[src/rtl/hangman_pkg.sv]
// rtl/hangman_pkg.sv - shared types and default constants for the hangman game core
package hangman_pkg;

    typedef enum logic [1:0] {
        S_IDLE = 2'd0,
        S_PLAY = 2'd1,
        S_WON  = 2'd2,
        S_LOST = 2'd3
    } state_e;

    localparam int WORD_LEN    = 4;
    localparam int CODE_W      = 5;
    localparam int MAX_MISSES  = 6;
    localparam int HIDDEN_CODE = 15;

endpackage

[src/rtl/guess_tracker_if.sv]
// rtl/guess_tracker_if.sv - load/guess/display bundle between game controller and game core
interface guess_tracker_if #(
    parameter int WORD_LEN = hangman_pkg::WORD_LEN,
    parameter int CODE_W   = hangman_pkg::CODE_W
) ();

    logic                         load_valid;
    logic [2:0]                   load_pos;
    logic [CODE_W-1:0]            load_code;
    logic                         start;
    logic                         guess_valid;
    logic [CODE_W-1:0]            guess_code;
    logic                         guess_ready;
    logic [WORD_LEN*CODE_W-1:0]   slot_code;
    logic [WORD_LEN-1:0]          revealed;
    logic [2:0]                   miss_count;
    logic                         hit_p;
    logic                         miss_p;
    logic                         repeat_p;
    logic                         game_won;
    logic                         game_lost;

    modport master (
        output load_valid, load_pos, load_code, start, guess_valid, guess_code,
        input  guess_ready, slot_code, revealed, miss_count,
        input  hit_p, miss_p, repeat_p, game_won, game_lost
    );

    modport slave (
        input  load_valid, load_pos, load_code, start, guess_valid, guess_code,
        output guess_ready, slot_code, revealed, miss_count,
        output hit_p, miss_p, repeat_p, game_won, game_lost
    );

endinterface

[src/rtl/guess_tracker_slot_match.sv]
// rtl/guess_tracker_slot_match.sv - per-slot equality of the secret word against one code
module slot_match #(
    parameter int WORD_LEN = hangman_pkg::WORD_LEN,
    parameter int CODE_W   = hangman_pkg::CODE_W
) (
    input  logic [WORD_LEN*CODE_W-1:0] word_i,
    input  logic [CODE_W-1:0]          code_i,
    output logic [WORD_LEN-1:0]        match_o
);

    for (genvar i = 0; i < WORD_LEN; i++) begin : g_cmp
        assign match_o[i] = (word_i[i*CODE_W +: CODE_W] == code_i);
    end

endmodule

[src/rtl/guess_tracker.sv]
// rtl/guess_tracker.sv - hangman game core: secret word, guess tracking, reveal state, game FSM
module guess_tracker #(
    parameter int WORD_LEN    = hangman_pkg::WORD_LEN,
    parameter int CODE_W      = hangman_pkg::CODE_W,
    parameter int MAX_MISSES  = hangman_pkg::MAX_MISSES,
    parameter int HIDDEN_CODE = hangman_pkg::HIDDEN_CODE
) (
    input  logic             clk,
    input  logic             reset,
    guess_tracker_if.slave   bus
);
    import hangman_pkg::*;

    localparam int          NUM_CODES = 1 << CODE_W;
    localparam logic [2:0]  MAX_M     = 3'(MAX_MISSES);

    state_e                      state_q, state_d;
    logic [WORD_LEN*CODE_W-1:0]  word_q, word_d;
    logic [WORD_LEN-1:0]         rev_q, rev_d;
    logic [NUM_CODES-1:0]        used_q, used_d;
    logic [2:0]                  miss_q, miss_d;
    logic                        hit_q, hit_d;
    logic                        mp_q, mp_d;
    logic                        rep_q, rep_d;

    logic [CODE_W-1:0]           cmp_code;
    logic [WORD_LEN-1:0]         match;

    // One comparator bank: in IDLE it finds blank (code 0) slots, in PLAY it matches the guess.
    assign cmp_code = (state_q == S_IDLE) ? '0 : bus.guess_code;

    slot_match #(
        .WORD_LEN (WORD_LEN),
        .CODE_W   (CODE_W)
    ) u_slot_match (
        .word_i  (word_q),
        .code_i  (cmp_code),
        .match_o (match)
    );

    always_ff @(posedge clk) begin
        if (reset) begin
            state_q <= S_IDLE;
            word_q  <= '0;
            rev_q   <= '0;
            used_q  <= '0;
            miss_q  <= '0;
            hit_q   <= 1'b0;
            mp_q    <= 1'b0;
            rep_q   <= 1'b0;
        end else begin
            state_q <= state_d;
            word_q  <= word_d;
            rev_q   <= rev_d;
            used_q  <= used_d;
            miss_q  <= miss_d;
            hit_q   <= hit_d;
            mp_q    <= mp_d;
            rep_q   <= rep_d;
        end
    end

    always_comb begin
        state_d = state_q;
        word_d  = word_q;
        rev_d   = rev_q;
        used_d  = used_q;
        miss_d  = miss_q;
        hit_d   = 1'b0;
        mp_d    = 1'b0;
        rep_d   = 1'b0;

        case (state_q)
            S_IDLE: begin
                if (bus.start) begin
                    state_d = (&match) ? S_WON : S_PLAY;
                    used_d  = '0;
                    miss_d  = '0;
                    rev_d   = match;
                end else if (bus.load_valid) begin
                    for (int i = 0; i < WORD_LEN; i++) begin
                        if (bus.load_pos == 3'(i)) begin
                            word_d[i*CODE_W +: CODE_W] = bus.load_code;
                        end
                    end
                end
            end

            S_PLAY: begin
                if (bus.guess_valid && (bus.guess_code != '0)) begin
                    if (used_q[bus.guess_code]) begin
                        rep_d = 1'b1;
                    end else begin
                        used_d[bus.guess_code] = 1'b1;
                        rev_d = rev_q | match;
                        if (|match) begin
                            hit_d = 1'b1;
                        end else begin
                            mp_d = 1'b1;
                            if (miss_q < MAX_M) begin
                                miss_d = miss_q + 3'd1;
                            end
                        end
                        if (&rev_d) begin
                            state_d = S_WON;
                        end else if (miss_d == MAX_M) begin
                            state_d = S_LOST;
                            rev_d   = '1;
                        end
                    end
                end
            end

            S_WON, S_LOST: begin
                if (bus.start) begin
                    state_d = S_IDLE;
                    rev_d   = '0;
                    used_d  = '0;
                    miss_d  = '0;
                end
            end

            default: state_d = S_IDLE;
        endcase
    end

    for (genvar i = 0; i < WORD_LEN; i++) begin : g_slot
        assign bus.slot_code[i*CODE_W +: CODE_W] =
            rev_q[i] ? word_q[i*CODE_W +: CODE_W] : CODE_W'(HIDDEN_CODE);
    end

    assign bus.guess_ready = (state_q == S_PLAY);
    assign bus.revealed    = rev_q;
    assign bus.miss_count  = miss_q;
    assign bus.hit_p       = hit_q;
    assign bus.miss_p      = mp_q;
    assign bus.repeat_p    = rep_q;
    assign bus.game_won    = (state_q == S_WON);
    assign bus.game_lost   = (state_q == S_LOST);

endmodule
[src/flat_wrapper.sv]
// flat-port wrapper written by rule: the top's interface ports become plain ports
module guess_tracker_flat import hangman_pkg::*;
#(
    parameter int WORD_LEN    = hangman_pkg::WORD_LEN,
    parameter int CODE_W      = hangman_pkg::CODE_W,
    parameter int MAX_MISSES  = hangman_pkg::MAX_MISSES,
    parameter int HIDDEN_CODE = hangman_pkg::HIDDEN_CODE
)
  (clk, reset, bus_load_valid, bus_load_pos, bus_load_code, bus_start, bus_guess_valid, bus_guess_code, bus_guess_ready, bus_slot_code, bus_revealed, bus_miss_count, bus_hit_p, bus_miss_p, bus_repeat_p, bus_game_won, bus_game_lost);
  guess_tracker_if #(.WORD_LEN(WORD_LEN), .CODE_W(CODE_W)) bus_i ();
  input  logic clk;
  input  logic reset;
  input wire logic [$bits(bus_i.load_valid)-1:0] bus_load_valid;
  input wire logic [$bits(bus_i.load_pos)-1:0] bus_load_pos;
  input wire logic [$bits(bus_i.load_code)-1:0] bus_load_code;
  input wire logic [$bits(bus_i.start)-1:0] bus_start;
  input wire logic [$bits(bus_i.guess_valid)-1:0] bus_guess_valid;
  input wire logic [$bits(bus_i.guess_code)-1:0] bus_guess_code;
  output wire logic [$bits(bus_i.guess_ready)-1:0] bus_guess_ready;
  output wire logic [$bits(bus_i.slot_code)-1:0] bus_slot_code;
  output wire logic [$bits(bus_i.revealed)-1:0] bus_revealed;
  output wire logic [$bits(bus_i.miss_count)-1:0] bus_miss_count;
  output wire logic [$bits(bus_i.hit_p)-1:0] bus_hit_p;
  output wire logic [$bits(bus_i.miss_p)-1:0] bus_miss_p;
  output wire logic [$bits(bus_i.repeat_p)-1:0] bus_repeat_p;
  output wire logic [$bits(bus_i.game_won)-1:0] bus_game_won;
  output wire logic [$bits(bus_i.game_lost)-1:0] bus_game_lost;
  assign bus_i.load_valid = bus_load_valid;
  assign bus_i.load_pos = bus_load_pos;
  assign bus_i.load_code = bus_load_code;
  assign bus_i.start = bus_start;
  assign bus_i.guess_valid = bus_guess_valid;
  assign bus_i.guess_code = bus_guess_code;
  assign bus_guess_ready = bus_i.guess_ready;
  assign bus_slot_code = bus_i.slot_code;
  assign bus_revealed = bus_i.revealed;
  assign bus_miss_count = bus_i.miss_count;
  assign bus_hit_p = bus_i.hit_p;
  assign bus_miss_p = bus_i.miss_p;
  assign bus_repeat_p = bus_i.repeat_p;
  assign bus_game_won = bus_i.game_won;
  assign bus_game_lost = bus_i.game_lost;
  guess_tracker #(.WORD_LEN(WORD_LEN), .CODE_W(CODE_W), .MAX_MISSES(MAX_MISSES), .HIDDEN_CODE(HIDDEN_CODE)) u_core (.clk(clk), .reset(reset), .bus(bus_i));
endmodule
[config.mk]
export PLATFORM = ihp-sg13g2
export DESIGN_NAME = guess_tracker_flat
export DESIGN_NICKNAME = d
export VERILOG_FILES = /design/src/rtl/hangman_pkg.sv /design/src/rtl/guess_tracker_if.sv /design/src/rtl/guess_tracker_slot_match.sv /design/src/rtl/guess_tracker.sv /design/src/flat_wrapper.sv
export SDC_FILE = /design/constraint.sdc
export NUM_CORES = 1
export LEC_CHECK = 0
export ABC_AREA = 1
export BUFFER_PORTS_ARGS = -buffer_cell sg13g2_buf_4
export CORE_MARGIN = 20
export CORE_UTILIZATION = 60
export CTS_CLUSTER_SIZE = 4
export DETAILED_ROUTE_END_ITERATION = 6
export PLACE_DENSITY = 0.86
export SKIP_CTS_REPAIR_TIMING = 1
export SLEW_MARGIN = 15
export SYNTH_ARGS = -nofsm -noshare
export SYNTH_HDL_FRONTEND = slang
export SYNTH_HIERARCHICAL = 1
export SYNTH_SLANG_ARGS = --single-unit
export TNS_END_PERCENT = 50
[constraint.sdc]
create_clock -name clk -period 4.8 [get_ports clk]
set_input_delay 1.44 -clock clk [delete_from_list [all_inputs] [get_ports clk]]
set_output_delay 1.44 -clock clk [all_outputs]
set_load 0.05 [all_outputs]
==> impl_summary.md, run 1 <==
Critical path
Data arrives at the worst endpoint at about 3.3 ns. STA classifies the critical path endpoint as a register. The slowest stage of the critical path belongs to the cell sg13g2_buf_1.

The worst register-to-register path ends at u_core/state_q[1]$_SDFFE_PP0P_. The number of cells on the worst reg-to-reg path is 13. The worst register-to-register path begins at u_core/state_q[1]$_SDFFE_PP0P_. The setup path with the least slack is of type in2reg.

The origin of the worst setup path is bus_guess_code[1]. The maximum fanout count along the critical path is 8. Walking the worst path, the cells encountered are buf_4, inv_4, nand2_2, buf_1, buf_1, nor2_1, nor2_1, nand2_1, nand2_1, nand2_2, nor2_2, nand3_1, nand2_2, buf_1, buf_1, nand2_2, a21oi_1.

The longest individual stage delay on the worst path is between 0.2 and 0.3 ns. The worst reg-to-reg setup slack is between 2 and 3 ns. Data on the critical path is required at its endpoint by about 5 ns. The kind of launch point of the worst setup path is an input port.

Synthesis
The compound-cell area share of the yosys netlist is 13.9%. For this run, the register share of the synthesized area comes to 42.4%. The synthesized netlist devotes 4.13% of its cell area to XOR and XNOR gates. The dominant combinational cell family by area after synthesis is simple AND/OR/NAND/NOR gates. After Yosys synthesis, and, or, nand and nor cells account for 27.8% of the synthesized area. Measured against the total synthesized area, the mux share comes to 0%.

The average cell area after synthesis is between 10 and 15 um2. The synthesis-stage register bit count is 64. The netlist uses 28 different library cells.

Synthesis produced a netlist whose cell count is slightly above 500. The total number of yosys warnings is 5. The synthesized netlist occupies a cell area of ~7400 um2.

Floorplan
The cell row count is 28. The number of tap cells inserted is 0. The full die area is ~23,000 um2. From left edge to right edge, the die measures between 150 and 200 um. The area of the core is ~12,000 um2. The starting density of the core is 63.2%.

The die is 151 um tall. The top-level I/O count is 51.

GRT
The number of global-route vias before repair is approximately 3.6k. The global-route wire length before repair is about 21 mm. In the global route stage, overall resource usage came out at 8.37%. The number of antenna violations at the first check in global routing is 0. The total congestion overflow is 0. The pin count of the biggest net entering global routing is 17.

Clock network
The clock buffer count from CTS is 17. The worst-case clock buffer depth is 2. The H-tree was split into 4 levels. The clock network latency to the later pin of the worst-skew pair is 0.33 ns.

The root buffer cell chosen for the clock tree is sg13g2_buf_4. The clock slew at the register clock pins of the worst setup and hold paths is 0.03 ns. TritonCTS built the clock tree. The tree built by TritonCTS fans out to 64 sinks.

STA
The final critical-path share of the clock period is 64.0%. The post-route setup TNS is 0 ns. The setup-violating endpoint count in the final report is 0. The achievable frequency is 0.326 GHz. The worst setup margin is 1.73 ns. The final period demand of the worst path is between 3 and 4 ns. The number of hold violations in the final report is 0. The actual slew at the worst max-slew pin is 0.311 ns. The headroom to the max-slew limit is 87.6%. The count of pins over their slew limit is 0.

Setup repair after global routing left no endpoint under its margin. The smallest hold slack is 0.268 ns. The clock skew after layout is 0.00322 ns.

The number of max-fanout violations in the final report is 1.

Route
The routed layout has around 3.5k vias. In the routed design, unresolved DRC markers number 0. After detailed routing, the average wire length per cell comes to between 20 and 25 um.

Using the TritonRoute via totals, the vias-per-cell ratio works out to ~5.3. The wire length after detailed routing is 13.3 mm. For this block, the initial DRC count from the detailed router was 233. The detailed-routing iteration count for the pre-antenna-repair pass is 4. The remaining number of nets flagged by the antenna check after routing is 0.

Power
The register share of total power is 43.9%. For this design the static power due to leakage is 236 nW. Per report_power, the combinational group accounts for 34.5% of the total.

The reported net switching power is 0.588 mW. In this run switching power makes up 32.2% of total power. The design internal power is roughly 1.2 mW. The peak ir drop on the vdd network is ~4500 uV. The power share of the clock group is 21.5%.

Power spread over the standard cell area amounts to about 210 nW/um2.

Place
The weighted congestion at the end of routability-driven global placement is 0.496. Detailed placement finished with a half-perimeter wire length of around 11 mm. The number of port buffers is 50. Summing all placed instances gives a cell area of 8370 um2.

The minimum setup slack after placement is 1.40 ns.

Cells and area
In the final design database the tool counted 678 nets. The utilization after layout is around 75%. The final standard cell area without fillers is just under 9000 um2. The fraction of layout cells with a size suffix above 1 is between 20% and 30%. The number of antenna diodes in the final layout is 0.

Compared with the post-synthesis result, the final layout area differs by 18.6%.

Status
The checks that failed: max-fanout violations. The run finished, with violations left.

Min path
The startpoint of the most critical hold path is u_core/used_q[0]$_SDFFE_PP0P_. The worst hold-check path type is reg2reg. The worst hold path depth is 2. The worst hold path terminates at u_core/used_q[0]$_SDFFE_PP0P_.

Flow run
Across the run, the number of max-cap violations was 0.
==> cell usage in the layout, fill, tap and decap left out, drive strengths merged <==
cell type,instances
xor2,8
a21oi,66
inv,84
nor4,3
buf,93
nand3,9
xnor2,13
nor2,109
tiehi,64
nor3,12
o21ai,27
dfrbpq,64
nor2b,11
and2,1
a22oi,1
nand3b,1
nand2,92
==> worst max-delay path, delay by kind of cell <==
family | cells | cell delay, ns
and+or+nand+nor | 10 | 0.74
AOI/OAI and AO/OA | 1 | 0.08
buffers and inverters | 6 | 1.00
==> sequential cells by signal (all words and copies together) (netlist names) <==
register and flops:
u_core/bus.miss_p 1, u_core/bus.hit_p 1, u_core/bus.repeat_p 1, u_core/state_q 2
u_core/word_q 20, u_core/bus.miss_count 3, u_core/bus.revealed 4, u_core/used_q 32
==> metal layers <==
layer   global-route usage, %  wire length, um
Metal3                   13.1             5780
Metal4                      0              548
Metal5                      0                0
Metal2                   21.4             7000
==> metrics by stage <==
step | power (mW) | std cells
final | 1.82 | 658
after global routing | 1.91 | 658
after CTS | 1.83 | 658
after detailed placement | 1.44 | 641
after global placement | 1.42 | 641
after floorplan | 1.30 | 582
==> logic make-up after synthesis <==
group	count (synthesis)
simple gates	238
buf+inv	101
xor+xnor	21
flops	64
other cells	1
compound gates	94
==> final cells by class <==
class,instances,area [um2]
Multi-Input combinational cell,353,3380
Tie cell,64,464
Sequential cell,64,3140
Timing Repair Buffer,76,914
Fill cell,529,2920
Inverter,84,477
Clock buffer,17,392
==> worst max-delay path by stage <==
stage | to | depth (start not counted) | slack [ns]
final | u_core/used_q[26]$_SDFFE_PP0P_ | 17 | 1.73
after global routing | u_core/used_q[26]$_SDFFE_PP0P_ | 17 | 1.57
after CTS | u_core/used_q[26]$_SDFFE_PP0P_ | 17 | 1.75
after detailed placement | u_core/used_q[26]$_SDFFE_PP0P_ | 17 | 1.40
after global placement | u_core/used_q[12]$_SDFFE_PP0P_ | 17 | 1.50
after floorplan | u_core/bus.revealed[2]$_SDFFE_PP0P_ | 13 | 2.00
==> cells in the mapped netlist <==
cell type	number	area share (%)
sg13g2_nor2_1	91	8.9
sg13g2_inv_1	79	5.8
sg13g2_dfrbpq_1	64	42
sg13g2_nand2_1	48	4.7
sg13g2_nand2_2	44	6.5
sg13g2_a21oi_1	35	4.3
sg13g2_a21oi_2	31	6.1
sg13g2_o21ai_1	27	3.3
sg13g2_nor2_2	18	2.7
sg13g2_xnor2_1	13	2.6
sg13g2_nor3_1	11	1.4
sg13g2_nand3_1	9	1.1
sg13g2_nor2b_1	9	1.1
sg13g2_xor2_1	8	1.6
sg13g2_buf_1	7	0.69
sg13g2_buf_16	5	3.1
sg13g2_buf_8	4	1.3
sg13g2_inv_4	3	0.44
sg13g2_inv_2	2	0.20
sg13g2_nor2b_2	2	0.34
sg13g2_nor4_1	2	0.29
sg13g2_a22oi_1	1	0.15
sg13g2_and2_1	1	0.12
sg13g2_buf_4	1	0.20
sg13g2_nand3b_1	1	0.17
sg13g2_nor3_2	1	0.22
sg13g2_nor4_2	1	0.29
sg13g2_tiehi	1	0.098
==> power by group through the flow <==
stage	Sequential, mW	Clock [mW]	Combinational (mW)
finish	0.802	0.393	0.630
global route	0.805	0.422	0.681
CTS	0.801	0.400	0.632
detailed placement	0.809	0	0.627
global placement	0.807	0	0.612
floorplan	0.827	0	0.471
(Power assumes the default switching activity.)
==> run 2: changes to the inputs <==
--- a/config.mk
+++ b/config.mk
@@ -8,10 +8,10 @@
 export ABC_AREA = 1
 export BUFFER_PORTS_ARGS = -buffer_cell sg13g2_buf_4
 export CORE_MARGIN = 20
-export CORE_UTILIZATION = 60
+export CORE_UTILIZATION = 54
 export CTS_CLUSTER_SIZE = 4
 export DETAILED_ROUTE_END_ITERATION = 6
-export PLACE_DENSITY = 0.86
+export PLACE_DENSITY = 0.82
 export SKIP_CTS_REPAIR_TIMING = 1
 export SLEW_MARGIN = 15
 export SYNTH_ARGS = -nofsm -noshare
==> constraint.sdc (replaced) <==
create_clock -name clk -period 2.53 [get_ports clk]
set_input_delay 0.759 -clock clk [delete_from_list [all_inputs] [get_ports clk]]
set_output_delay 0.759 -clock clk [all_outputs]
set_load 0.05 [all_outputs]
==> run 2 against run 1 <==
Compared with the run above:
- the run still ends with max-fanout violations unresolved
- core utilization down 8.3 points
- design area up 0.70%
- count of clock-buffer cells in the layout unchanged
- clock skew up 0.00055 ns
- register-to-register slack worse by 2.2 ns
- sequential cell count unchanged
- via count up 1.4%
- final cell count up 0.61%
- sequential power up 90%
- largest power group unchanged
==> impl_summary.md, run 2 (same netlist as run 1, synthesis figures left out) <==
Cells and area
The fraction of layout cells with a size suffix above 1 is 26.6%. The signed area change from the synthesized netlist to the final layout is 19.5%. In the layout the commonest cells are sg13g2_nor2_1 (91), sg13g2_inv_1 (79), sg13g2_dfrbpq_1 (64), sg13g2_tiehi (64), sg13g2_buf_4 (52).

The flip-flop count of the largest register after layout is 32. The final-layout fill cell count is 690. The utilization after layout is 66.7%. The most common library cell in the layout ignoring fill and taps is sg13g2_nor2_1. The register with the most flip-flops in the final layout is u_core/used_q. After routing the design area is roughly 8800 um2. After the last flow step, the layout net total stands at ~680. The antenna diode count is 0.

Power
The cell area power density is 395 nW/um2. The peak ir drop on the vdd network is 5770 uV. For this design the static power due to leakage is 319 nW.

GRT
The global-route wire length before repair is 22.0 mm. The number of global-route vias before repair is around 3.6k. The number of antenna violations at the first check in global routing is 0. The overall track demand over capacity in global routing is between 7 and 8%.

The total congestion overflow is 0. The pin count of the biggest net entering global routing is 17.

STA
The count of pins over their slew limit is 0. Setup violations remaining at the end of the flow were counted as 0. Clock skew on the completed layout was measured at between 0.003 and 0.004 ns. The actual slew at the worst max-slew pin is 0.260 ns.

The headroom to the max-slew limit is 89.6%. The number of hold violations in the final report is 0. The number of max-fanout violations in the final report is 1. Setup repair after global routing left no endpoint under its margin. In the final timing run, aggregate negative setup slack is 0 ns.

The achievable frequency is ~0.45 GHz. After layout, the minimum clock period comes to 2.23 ns. The final critical-path share of the clock period is 88.2%.

Critical path
STA classifies the critical path startpoint as an input port. STA puts the critical path data arrival time at 2.44 ns. The worst setup path is captured at a register. Along the worst path, the maximum fanout reaches 5.

The critical path is of the in2reg type. Data on the critical path is required at its endpoint by 2.74 ns.

Route
The final layout contains routed wiring with a total length of about 13 mm. In the routed design, unresolved DRC markers number 0. Before antenna repair, the detailed router went through 5 iterations. After detailed routing, the number of vias per cell comes to roughly 5.3. The remaining number of nets flagged by the antenna check after routing is 0. After the first detailed-routing iteration, the DRC count stood at 220. Dividing the detail-routed wire length by the instance count gives a little over 20 um. The routed layout has 3,504 vias.

Clock network
After clock tree synthesis, the clock-pin slew on the worst setup and hold paths is 0.03 ns. The clock buffer count from CTS is 17. The total number of H-tree levels is 4. The clock passes through at most 2 buffers. Clock tree synthesis found a total of 64 sinks.

For the worst-skew pair, the clock arrives at the later sink with an insertion delay of approximately 0.33 ns. The buffer type at the clock tree root is sg13g2_buf_4. TritonCTS built the clock tree.

Place
Summed over all nets, the half-perimeter wirelength after detailed placement is roughly 11 mm. In this run the cell area measured after placement is 8440 um2. Routability-driven placement finished with a final weighted congestion of 0.498. Input and output buffers added on the ports amount to 50.

Flow run
The max-capacitance violation count is 0.

Floorplan
Pin placement for this block handled 51 I/O pins. In this run the vertical extent of the chip is roughly 160 um. The area of the core is 13,200 um2.

The overall die width is 157 um. The number of tap cells inserted is 0. The starting density of the core is 55.9%. The initialized floorplan defines 30 standard-cell rows.

The full die area is 24,600 um2.

Status
The final reports fail on max-fanout violations. The flow ran to the end, but the final reports show violations.

Min path
The worst hold-check path type is reg2reg.
## run 2: cell types whose count changed in the layout (fill, tap and decap cells not counted), sizes merged
cell,previous run,this run
buf,93,97
## run 2: final cells by class
type | instances | area, um2 | area share, %
timing repair buffer | 80 | 976 | 11.1
sequential | 64 | 3140 | 35.5
multi-input combinational | 353 | 3380 | 38.3
tie | 64 | 464 | 5.26
clock buffer | 17 | 392 | 4.44
inverter | 84 | 477 | 5.41
## run 2: worst max-delay path, stage by stage
cell,delay [ns]
sg13g2_buf_4,0.08
sg13g2_inv_1,0.08
sg13g2_nor2_1,0.23
sg13g2_xor2_1,0.18
sg13g2_nor2_1,0.06
sg13g2_nor2b_1,0.10
sg13g2_nor4_2,0.27
sg13g2_o21ai_1,0.12
sg13g2_xnor2_1,0.11
sg13g2_nand2_1,0.15
sg13g2_nand2_1,0.10
sg13g2_nand2_2,0.07
sg13g2_nand2_1,0.04
sg13g2_nor2b_1,0.10
## run 2: worst paths after layout
path	start	end	slack, ns	cells after the start
setup / recovery	bus_guess_code[2]	u_core/state_q[1]$_SDFFE_PP0P_	0.30	14
hold / removal	u_core/used_q[0]$_SDFFE_PP0P_	u_core/used_q[0]$_SDFFE_PP0P_	0.27	2
setup reg to reg	u_core/state_q[0]$_SDFFE_PP0P_	u_core/state_q[1]$_SDFFE_PP0P_	0.57	13
hold reg to reg	u_core/used_q[0]$_SDFFE_PP0P_	u_core/used_q[0]$_SDFFE_PP0P_	0.27	2
## run 2: report_power, final
group	switching [mW]	internal, mW	total, mW
Clock	0.278	0.475	0.753
Sequential	0.0609	1.46	1.52
Combinational	0.777	0.432	1.21
Total	1.12	2.37	3.48
## run 2: metal layers
metal   up-vias  routed length [um]  track usage (%)
Metal1     1883                   -                -
Metal2     1538                7380             21.0
Metal3       83                5540             12.0
Metal4        0                 455                0
Metal5        -                   0                0
## run 2: through the flow
step | total power, mW | instances | setup WS [ns] | hold WS [ns]
floorplan | 2.46 | 582 | 0.409 | 0.248
global placement | 2.71 | 645 | 0.138 | 0.259
detailed placement | 2.74 | 645 | -0.00275 | 0.261
CTS | 3.50 | 662 | 0.340 | 0.270
global route | 3.65 | 662 | 0.221 | 0.287
finish | 3.48 | 662 | 0.297 | 0.267
==> run 3: changes to the inputs <==
--- a/config.mk
+++ b/config.mk
@@ -7,6 +7,7 @@
 export LEC_CHECK = 0
 export ABC_AREA = 1
 export BUFFER_PORTS_ARGS = -buffer_cell sg13g2_buf_4
+export CORE_ASPECT_RATIO = 0.6
 export CORE_MARGIN = 20
 export CORE_UTILIZATION = 54
 export CTS_CLUSTER_SIZE = 4
==> run 3 against run 2 <==
Compared with the run above:
- total power increased by 16%
- critical path type unchanged
- largest power group unchanged
- sequential power about the same
- global-route usage decreased by 0.078 points
- first-iteration DRC count decreased by 23%
- sequential cell count unchanged
- the run still ends with max-fanout violations unresolved
- core utilization increased by 3.3 points
- non-clock buffer count decreased by 2
- count of clock-buffer cells in the layout unchanged
- critical path depth unchanged
==> impl_summary.md, run 3 (same netlist as run 1, synthesis figures left out) <==
Status
The run finished, with violations left. The final reports fail on max-fanout violations.

Route
The final routed DRC violation total is 0. Dividing the detail-routed wire length by the instance count gives 21.4 um. The routed design uses about 220 um of Metal4 wire. The Metal3 wirelength from detailed routing is between 6 and 7 mm. The remaining number of nets flagged by the antenna check after routing is 0. The violation count after the first detailed-route iteration is 169.

For this block, the via count after detailed routing is 3,477. Summed over all layers, the routed wires come to 14.1 mm. For this block, wires on Metal2 add up to 7.01 mm. The detailed-route vias per instance is 5.27. For this run, the detailed router's first-pass iteration total came to 6.

Critical path
The worst setup path is of the in2reg kind. STA classifies the critical path startpoint as an input port. Following the worst setup path forward leads to its endpoint at u_core/state_q[1]$_SDFFE_PP0P_. The worst register-to-register path begins at u_core/state_q[0]$_SDFFE_PP0P_. The critical path data required time is 2.70 ns. The number of cells on the worst reg-to-reg path is 13. The origin of the worst setup path is bus_guess_code[2]. The endpoint of the worst-slack reg-to-reg timing path is u_core/state_q[1]$_SDFFE_PP0P_.

The kind of end point of the critical path is a register. For flop-to-flop paths, the worst setup slack is about 0.53 ns. The maximum fanout count along the critical path is 5. The data arrival time of the critical path is 2.45 ns.

Floorplan
The die covers 24,900 um2. The floorplan step defined a core boundary enclosing 13,100 um2. The initial utilization of the core area, before any placement, comes to 56.4%. For this floorplan the total number of well-tap instances is 0. From bottom edge to top edge, the die measures 131 um. The top-level I/O count is 51. The floorplan has 23 rows. The die is 191 um wide.

Clock network
The buffer type at the clock tree root is sg13g2_buf_8. Clock-pin slew was measured on the worst setup and hold paths at about 0.030 ns. The clock drives 64 sinks. At the later pin of the worst-skew pair, clock insertion delay measures 0.30 ns. The TritonCTS clock tree is built. The clock buffer count from CTS is 17.

The longest clock path from root to sink contains 2 buffers. The H-tree generated during clock tree synthesis spans 4 levels.

Place
After legalization and detailed placement, the total HPWL measured 11.4 mm. The congestion estimate from routability-driven global placement came to 0.496. The cell area after placement is between 8000 and 9000 um2.

At the placement stage, the worst setup path has a slack of 0.0176 ns. The number of port buffers is 50.

Cells and area
In the layout the commonest cells are sg13g2_nor2_1 (91), sg13g2_inv_1 (79), sg13g2_dfrbpq_1 (64), sg13g2_tiehi (64), sg13g2_buf_4 (53). u_core/used_q holds more flip-flops than any other register. The net count of the finished layout is between 600 and 700. Leaving out fill and tap cells, the most frequent cell in the layout is sg13g2_nor2_1. The antenna diode count is 0. Once layout is done, the placed cells without fillers occupy 9180 um2.

Of the cells placed in the final design, the portion with a size suffix greater than 1 is between 20% and 30%. Once layout is complete, the utilization of the core stands at 70.1%. The register with the most flip-flops in the layout has 32 of them. The signed area change from the synthesized netlist to the final layout is 24.3%.

Min path
The min-delay analysis places its worst path in the category reg2reg. The worst hold path passes through 2 cells.

STA
The clock skew after layout is 0.0140 ns. Timing would allow up to 0.438 GHz. The routed design could run at a clock period as short as 2.28 ns.

Dividing the final minimum period by the clock period gives 90.2%. The number of hold violations in the final report came to 0. For the final routed database, the setup TNS stands at 0 ns.

Setup violations remaining at the end of the flow were counted as 0. Setup slack closes at 0.248 ns. The headroom to the max-slew limit is 88.2%. The number of max-fanout violations in the final report was 1. Setup repair after global routing left no endpoint under its margin. The count of pins over their slew limit came to 0.

At the pin with the least slew margin, the transition time is about 0.30 ns.

Power
The leakage dissipation is a little over 300 nW. The peak ir drop on the vdd network is between 7000 and 8000 uV. The cell area power density is around 440 nW/um2.

GRT
The pin count of the biggest net entering global routing is 17. The total congestion overflow is 0. The first global-routing pass estimated 22.6 mm of wire. The number of global-route vias before repair is 3,694. The overall track demand over capacity in global routing is 7.90%. The number of antenna violations at the first check in global routing is 0.

Flow run
Across the run, the number of max-cap violations was 0.
-- run 3: changes by cell type in the layout (fill, tap and decap cells not counted) --
cell | previous run | this run
sg13g2_buf_2 | 5 | 3
sg13g2_buf_8 | 17 | 2
sg13g2_buf_4 | 52 | 53
sg13g2_buf_1 | 23 | 21
sg13g2_buf_16 | 0 | 16
-- run 3: how the worst min path moves through the flow --
stage / from / end
6_report: u_core/used_q[0]$_SDFFE_PP0P_ / u_core/used_q[0]$_SDFFE_PP0P_
5_1_grt: u_core/used_q[0]$_SDFFE_PP0P_ / u_core/used_q[0]$_SDFFE_PP0P_
4_1_cts: u_core/used_q[0]$_SDFFE_PP0P_ / u_core/used_q[0]$_SDFFE_PP0P_
3_5_place_dp: u_core/used_q[0]$_SDFFE_PP0P_ / u_core/used_q[0]$_SDFFE_PP0P_
3_3_place_gp: u_core/used_q[0]$_SDFFE_PP0P_ / u_core/used_q[0]$_SDFFE_PP0P_
2_1_floorplan: u_core/used_q[0]$_SDFFE_PP0P_ / u_core/used_q[0]$_SDFFE_PP0P_
-- run 3: layout make-up --
cell class                 instances  area (um2)
inverter                          84         477
timing repair buffer              78         973
sequential                        64        3140
fill                             630        3920
multi-input combinational        353        3380
clock buffer                      17         749
tie                               64         464
-- run 3: per-stage QoR --
step	hold WS (ns)	cells	power, mW
floorplan	0.248	582	2.46
global placement	0.259	643	2.72
detailed placement	0.269	643	2.74
CTS	0.279	660	4.06
global route	0.287	660	4.20
finish	0.275	660	4.05
-- run 3: power breakdown --
part	switching, mW	internal (mW)	total [mW]
clock	0.354	0.944	1.30
sequential	0.0677	1.46	1.53
combinational	0.790	0.433	1.22
total	1.21	2.84	4.05
-- run 3: worst max-delay path, stage by stage --
cell and delay, ns:
sg13g2_buf_4 0.08, sg13g2_inv_1 0.08, sg13g2_nor2_1 0.24, sg13g2_xor2_1 0.18
sg13g2_nor2_1 0.06, sg13g2_nor2b_1 0.10, sg13g2_nor4_2 0.26, sg13g2_o21ai_1 0.11
sg13g2_xnor2_1 0.12, sg13g2_nand2_1 0.16, sg13g2_nand2_1 0.10, sg13g2_nand2_2 0.07
sg13g2_nand2_1 0.04, sg13g2_nor2b_1 0.10
-- run 3: routing by layer --
layer,vias to the layer above,global-route usage (%),part of all wire (%)
Metal5,-,0,0
Metal4,0,0,1.6
Metal3,50,14.3,49
Metal2,1553,17.6,50
Metal1,1874,-,-
